**config.mk**
```make
export PLATFORM = asap7
export DESIGN_NAME = dcd_scan_ctrl_flat
export DESIGN_NICKNAME = d
export VERILOG_FILES = /design/src/rtl/dcd_scan_ctrl_if.sv /design/src/rtl/dcd_scan_ctrl.sv /design/src/flat_wrapper.sv
export SDC_FILE = /design/constraint.sdc
export NUM_CORES = 1
export LEC_CHECK = 0
export ABC_AREA = 1
export BUFFER_PORTS_ARGS = -buffer_cell BUFx2_ASAP7_75t_R
export CELL_PAD_IN_SITES_DETAIL_PLACEMENT = 0
export CELL_PAD_IN_SITES_GLOBAL_PLACEMENT = 1
export CORE_ASPECT_RATIO = 0.75
export CORE_MARGIN = 2
export CORE_UTILIZATION = 42
export CORNER = TC
export CTS_BUF_LIST = BUFx16f_ASAP7_75t_R
export DETAILED_ROUTE_END_ITERATION = 10
export PLACE_DENSITY_LB_ADDON = 0.1
export SLEW_MARGIN = 0
export SYNTH_ARGS = -nofsm -noshare
export SYNTH_HDL_FRONTEND = slang
export SYNTH_SLANG_ARGS = --single-unit
```
**constraint.sdc**
```tcl
# times in ps, capacitances in fF
create_clock -name clk -period 300 [get_ports clk]
set_input_delay 15 -clock clk [delete_from_list [all_inputs] [get_ports clk]]
set_output_delay 15 -clock clk [all_outputs]
set_load 3 [all_outputs]
```
**src/rtl/dcd_scan_ctrl_if.sv**
```systemverilog
// dcd_scan_ctrl_if: request/response and decoder-tree signals of the decision-scan controller.
interface dcd_scan_ctrl_if #(
    parameter int NUM_VARS_OF_BIN = 32,
    parameter int NUM_GROUP       = 8,
    parameter int WIDTH_VAR       = 5,
    parameter int WIDTH_LVL       = 16
);
    localparam int NUM_GRPS  = NUM_VARS_OF_BIN / NUM_GROUP;
    localparam int WIDTH_GRP = (NUM_GRPS > 1) ? $clog2(NUM_GRPS) : 1;

    logic                 start_decision_i;
    logic [WIDTH_LVL-1:0] cur_lvl_i;
    logic [WIDTH_GRP-1:0] group_idx_o;
    logic [1:0]           lock_cnt_o;
    logic [1:0]           lock_cnt_i;
    logic [NUM_GROUP-1:0] index_i;
    logic                 done_decision_o;
    logic                 found_o;
    logic [WIDTH_VAR-1:0] var_idx_o;
    logic [WIDTH_LVL-1:0] dcd_lvl_o;
    logic                 value_o;
    logic                 busy_o;

    modport slave (
        input  start_decision_i, cur_lvl_i, lock_cnt_i, index_i,
        output group_idx_o, lock_cnt_o, done_decision_o, found_o, var_idx_o, dcd_lvl_o, value_o, busy_o
    );

    modport master (
        output start_decision_i, cur_lvl_i, lock_cnt_i, index_i,
        input  group_idx_o, lock_cnt_o, done_decision_o, found_o, var_idx_o, dcd_lvl_o, value_o, busy_o
    );
endinterface

```
**src/rtl/dcd_scan_ctrl.sv**
```systemverilog
// dcd_scan_ctrl: walks a bin through the free-variable decoder tree one group per cycle
// and emits the lowest free variable as a decision, or reports the bin fully assigned.
module dcd_scan_ctrl #(
    parameter int NUM_VARS_OF_BIN = 32,
    parameter int NUM_GROUP       = 8,
    parameter int WIDTH_VAR       = 5,
    parameter int WIDTH_LVL       = 16
) (
    input logic            clk,
    input logic            rst,
    dcd_scan_ctrl_if.slave bus
);
    localparam int NUM_GRPS  = NUM_VARS_OF_BIN / NUM_GROUP;
    localparam int WIDTH_GRP = (NUM_GRPS > 1) ? $clog2(NUM_GRPS) : 1;
    localparam int WIDTH_POS = (NUM_GROUP > 1) ? $clog2(NUM_GROUP) : 1;

    typedef enum logic [1:0] {IDLE, SCAN, DONE} state_t;

    state_t               state_q, state_d;
    logic [WIDTH_GRP-1:0] grp_q, grp_d;
    logic [1:0]           lock_q, lock_d;
    logic [WIDTH_LVL-1:0] lvl_q, lvl_d;
    logic [WIDTH_VAR-1:0] var_q, var_d;
    logic [WIDTH_LVL-1:0] dlvl_q, dlvl_d;
    logic                 found_q, found_d;
    logic [WIDTH_POS-1:0] pos;

    // Scanning downward leaves the lowest set bit, so the lowest variable wins.
    always_comb begin
        pos = '0;
        for (int i = NUM_GROUP - 1; i >= 0; i--)
            if (bus.index_i[i]) pos = WIDTH_POS'(i);
    end

    always_comb begin
        state_d = state_q;
        grp_d   = grp_q;
        lock_d  = lock_q;
        lvl_d   = lvl_q;
        var_d   = var_q;
        dlvl_d  = dlvl_q;
        found_d = found_q;
        case (state_q)
            IDLE: if (bus.start_decision_i) begin
                grp_d   = '0;
                lock_d  = '0;
                lvl_d   = bus.cur_lvl_i;
                state_d = SCAN;
            end
            SCAN: if (|bus.index_i) begin
                var_d   = WIDTH_VAR'(grp_q) * WIDTH_VAR'(NUM_GROUP) + WIDTH_VAR'(pos);
                found_d = 1'b1;
                dlvl_d  = lvl_q + WIDTH_LVL'(1);
                state_d = DONE;
            end else if (grp_q == WIDTH_GRP'(NUM_GRPS - 1)) begin
                found_d = 1'b0;
                state_d = DONE;
            end else begin
                grp_d  = grp_q + WIDTH_GRP'(1);
                lock_d = bus.lock_cnt_i;
            end
            default: state_d = IDLE;
        endcase
    end

    always_ff @(posedge clk) begin
        if (rst) begin
            state_q <= IDLE;
            grp_q   <= '0;
            lock_q  <= '0;
            lvl_q   <= '0;
            var_q   <= '0;
            dlvl_q  <= '0;
            found_q <= 1'b0;
        end else begin
            state_q <= state_d;
            grp_q   <= grp_d;
            lock_q  <= lock_d;
            lvl_q   <= lvl_d;
            var_q   <= var_d;
            dlvl_q  <= dlvl_d;
            found_q <= found_d;
        end
    end

    assign bus.group_idx_o     = grp_q;
    assign bus.lock_cnt_o      = lock_q;
    assign bus.done_decision_o = (state_q == DONE);
    assign bus.busy_o          = (state_q != IDLE);
    assign bus.found_o         = found_q;
    assign bus.var_idx_o       = var_q;
    assign bus.dcd_lvl_o       = dlvl_q;
    assign bus.value_o         = 1'b0;
endmodule

```
**src/flat_wrapper.sv**
```systemverilog
// flat-port wrapper written by rule: the top's interface ports become plain ports
module dcd_scan_ctrl_flat 
#(
    parameter int NUM_VARS_OF_BIN = 32,
    parameter int NUM_GROUP       = 8,
    parameter int WIDTH_VAR       = 5,
    parameter int WIDTH_LVL       = 16
)
  (clk, rst, bus_start_decision_i, bus_cur_lvl_i, bus_lock_cnt_i, bus_index_i, bus_group_idx_o, bus_lock_cnt_o, bus_done_decision_o, bus_found_o, bus_var_idx_o, bus_dcd_lvl_o, bus_value_o, bus_busy_o);
  dcd_scan_ctrl_if #(.NUM_VARS_OF_BIN(NUM_VARS_OF_BIN), .NUM_GROUP(NUM_GROUP), .WIDTH_VAR(WIDTH_VAR), .WIDTH_LVL(WIDTH_LVL)) bus_i ();
  input logic clk;
  input logic rst;
  input wire logic [$bits(bus_i.start_decision_i)-1:0] bus_start_decision_i;
  input wire logic [$bits(bus_i.cur_lvl_i)-1:0] bus_cur_lvl_i;
  input wire logic [$bits(bus_i.lock_cnt_i)-1:0] bus_lock_cnt_i;
  input wire logic [$bits(bus_i.index_i)-1:0] bus_index_i;
  output wire logic [$bits(bus_i.group_idx_o)-1:0] bus_group_idx_o;
  output wire logic [$bits(bus_i.lock_cnt_o)-1:0] bus_lock_cnt_o;
  output wire logic [$bits(bus_i.done_decision_o)-1:0] bus_done_decision_o;
  output wire logic [$bits(bus_i.found_o)-1:0] bus_found_o;
  output wire logic [$bits(bus_i.var_idx_o)-1:0] bus_var_idx_o;
  output wire logic [$bits(bus_i.dcd_lvl_o)-1:0] bus_dcd_lvl_o;
  output wire logic [$bits(bus_i.value_o)-1:0] bus_value_o;
  output wire logic [$bits(bus_i.busy_o)-1:0] bus_busy_o;
  assign bus_i.start_decision_i = bus_start_decision_i;
  assign bus_i.cur_lvl_i = bus_cur_lvl_i;
  assign bus_i.lock_cnt_i = bus_lock_cnt_i;
  assign bus_i.index_i = bus_index_i;
  assign bus_group_idx_o = bus_i.group_idx_o;
  assign bus_lock_cnt_o = bus_i.lock_cnt_o;
  assign bus_done_decision_o = bus_i.done_decision_o;
  assign bus_found_o = bus_i.found_o;
  assign bus_var_idx_o = bus_i.var_idx_o;
  assign bus_dcd_lvl_o = bus_i.dcd_lvl_o;
  assign bus_value_o = bus_i.value_o;
  assign bus_busy_o = bus_i.busy_o;
  dcd_scan_ctrl #(.NUM_VARS_OF_BIN(NUM_VARS_OF_BIN), .NUM_GROUP(NUM_GROUP), .WIDTH_VAR(WIDTH_VAR), .WIDTH_LVL(WIDTH_LVL)) u_core (.clk(clk), .rst(rst), .bus(bus_i));
endmodule
```
==> flow_summary.json <==
{
  "run_status": "finished, final reports clean",
  "netlist.area_leader.share": 0.394,
  "cp.required_ps": 335,
  "crit_path_frequent_cell": "NAND2x1",
  "post_drt_wl_per_cell_um": 1.69,
  "synth_common_cells": "INVx1, OA21x2, DFFHQNx1",
  "nets": 360,
  "cellLeakagePower_uw": 0.0363,
  "synth.area.top_cells": "DFFHQNx1, OA21x2, INVx1",
  "drive_gt1_frac": 0.491,
  "final_cells": 386,
  "fin_hold_ws_ps": 7.09,
  "ir_worst_vdd_v": 0.00430,
  "ys_seq_elements": 44,
  "dp.cells": 362,
  "area_delta_synth_final_pct": 24.5,
  "via_per_inst": 5.77,
  "die_h_um": 11.6,
  "swShare": 0.263,
  "die_width_um": 14.2,
  "dr.first_iter.drc_count": 10,
  "first_pass_iters": 2,
  "gp_congestion": 0.523,
  "setup_tns_ps": 0,
  "endpoint_kind": "flip-flop",
  "num_antenna_cells": 0,
  "h-tree-depth": 2,
  "setup-violations-final": 0,
  "hold_class": "input pin to flip-flop",
  "maxSlewViolCount": 0,
  "path_max_fanout": 20,
  "hold_depth": 2,
  "power.switching_uw": 127,
  "clock_sinks": 44,
  "boundaryPins": 58,
  "critPathSlowestCell": "DFFHQNx1",
  "setup_ws_ps": 56.9,
  "synth_largest_area_cell": "DFFHQNx1",
  "mappedNetlistArea_um2": 32.6,
  "worst_slew_pin_slew_ps": 64.9,
  "root_buffer": "BUFx16f",
  "power.share.clock": 0.406,
  "async_flop_share": 0,
  "clk_latency_ps": 41,
  "initial_core_util": 0.443,
  "vias": 2227,
  "r2r_cells": 6,
  "p_per_area_nw_per_um2": 11900,
  "grt_max_degree": 23,
  "period_needed_ps": 243,
  "cp.buffers_inverters": 2,
  "dp_hpwl_um": 511,
  "cts_tree": "built",
  "cpPeakStageDelay_ps": 62,
  "fin_skew_ps": 2.02,
  "max-clock-path-buffers": 2,
  "cts-buffers-inserted": 5,
  "std_cell_rows": 27,
  "p_int_uw": 355,
  "crit_family": "simple AND/OR/NAND/NOR gates",
  "synth-seq-area-share": 0.394,
  "combinationalPowerShare": 0.180,
  "worst_ep_arrival_time_ps": 278,
  "track_usage": 0.0494,
  "drcViolationCount": 0,
  "syn_inst": 259,
  "relSlewSlack": 0.797,
  "startpoint_type": "flip-flop",
  "clk_pin_slew_worst_paths_ps": 12,
  "die-area_um2": 165,
  "drv_cap": 0,
  "rsz0062_at_grt": "false",
  "path_cells": "NAND2x1, NOR2x2, INVx1, BUFx3, NAND2x1, OA211x2",
  "ys.flop_type": "DFFHQNx1",
  "critical_path_depth": 6,
  "max_freq_mhz": 4110,
  "synthesis.nets": 288,
  "power_frac_seq": 0.414,
  "path_class": "flip-flop to flip-flop",
  "grt-ovfl-total": 0,
  "post-route-period-util": 0.810,
  "io_buffers": 56,
  "hold_viol": 0,
  "synth.distinct_cells": 25,
  "ant_nets": 0,
  "yosysWarnings": 1,
  "core_area_um2": 73.6,
  "avgSynthCellArea_um2": 0.126,
  "post-cts-setup-buffers": 0,
  "totalWireLength_um": 652,
  "dpl_worst_slack_ps": 53.9,
  "grt_pass1_wl_mm": 1.04,
  "grt_pass1_vias": 2120
}
-- metrics by stage --
stage | area, um^2 | utilization | total power [uW]
after floorplan | 32.6 | - | 269
after global placement | 37.5 | 0.510 | 288
after detailed placement | 37.5 | 0.510 | 288
after CTS | 40.6 | 0.551 | 486
after global routing | 40.6 | 0.551 | 495
final | 40.6 | 0.551 | 482
-- sequential cells by signal (all words and copies together), names as in the netlist --
signal,flops
u_core.bus.dcd_lvl_o,16
u_core.lvl_q,16
u_core.bus.var_idx_o,5
u_core.bus.group_idx_o,2
u_core.bus.lock_cnt_o,2
u_core.state_q,2
u_core.bus.found_o,1
-- what timing repair did --
action / CTS / global route
hold endpoints to repair: 15 / 0
gates resized for setup: 0 / 0
hold buffers: 16 / 0
endpoints found under the setup margin: 0 / 0
-- cell usage in the layout, fill, tap and decap left out, drive strengths merged, types with 3 or more instances in the layout --
| cell | instances |
|---|---|
| OA21 | 49 |
| AND3 | 3 |
| OA211 | 5 |
| AOI21 | 13 |
| AND2 | 3 |
| AO21 | 13 |
| DFFHQN | 44 |
| XOR2 | 11 |
| NAND2 | 21 |
| OR3 | 3 |
| INV | 53 |
| OAI21 | 5 |
| NOR2 | 22 |
| BUF | 81 |
-- final cells by class --
cell class | count | area, um^2
clock buffers | 5 | 1.60
clock inverters | 3 | 0.277
fillers | 443 | 33.0
inverters | 50 | 2.22
multi-input cells | 153 | 16.4
flip-flops and latches | 44 | 12.8
well taps | 54 | 1.57
tie cells | 1 | 0.0437
repair buffers | 76 | 5.60
-- final timing paths --
kind,startpoint,endpoint,slack [ps]
max,u_core.state_q[1]$_SDFFE_PP0P_,u_core.lvl_q[1]$_SDFFE_PP0P_,57
min,bus_cur_lvl_i[10],u_core.lvl_q[10]$_SDFFE_PP0P_,7
max reg2reg,u_core.state_q[1]$_SDFFE_PP0P_,u_core.lvl_q[1]$_SDFFE_PP0P_,57
min reg2reg,u_core.bus.found_o$_SDFFE_PP0P_,u_core.bus.found_o$_SDFFE_PP0P_,66
-- metal layers --
metal / share of wire / track usage / wire length, um
M7: 0 / 0 / 0
M6: 0 / 0 / 0
M5: 0.057 / 0.0192 / 37
M4: 0.071 / 0.0230 / 46
M3: 0.42 / 0.0880 / 276
M2: 0.45 / 0.112 / 292
-- cell families after synthesis --
logic type / share of synthesized area
and+or+nand+nor: 0.180
other: 0.00134
xor gates and xnor gates: 0.0541
DFF: 0.394
AOI/OAI and AO/OA: 0.271
buffers and inverters: 0.101
-- power groups by stage --
stage	Clock, uW	Combinational, uW	Sequential [uW]
3_3_place_gp	0	84.0	204
4_1_cts	198	87.8	200
2_1_floorplan	0	66.2	203
3_5_place_dp	0	84.0	204
5_1_grt	203	91.7	200
6_report	196	86.5	200
(Power assumes the default switching activity.)
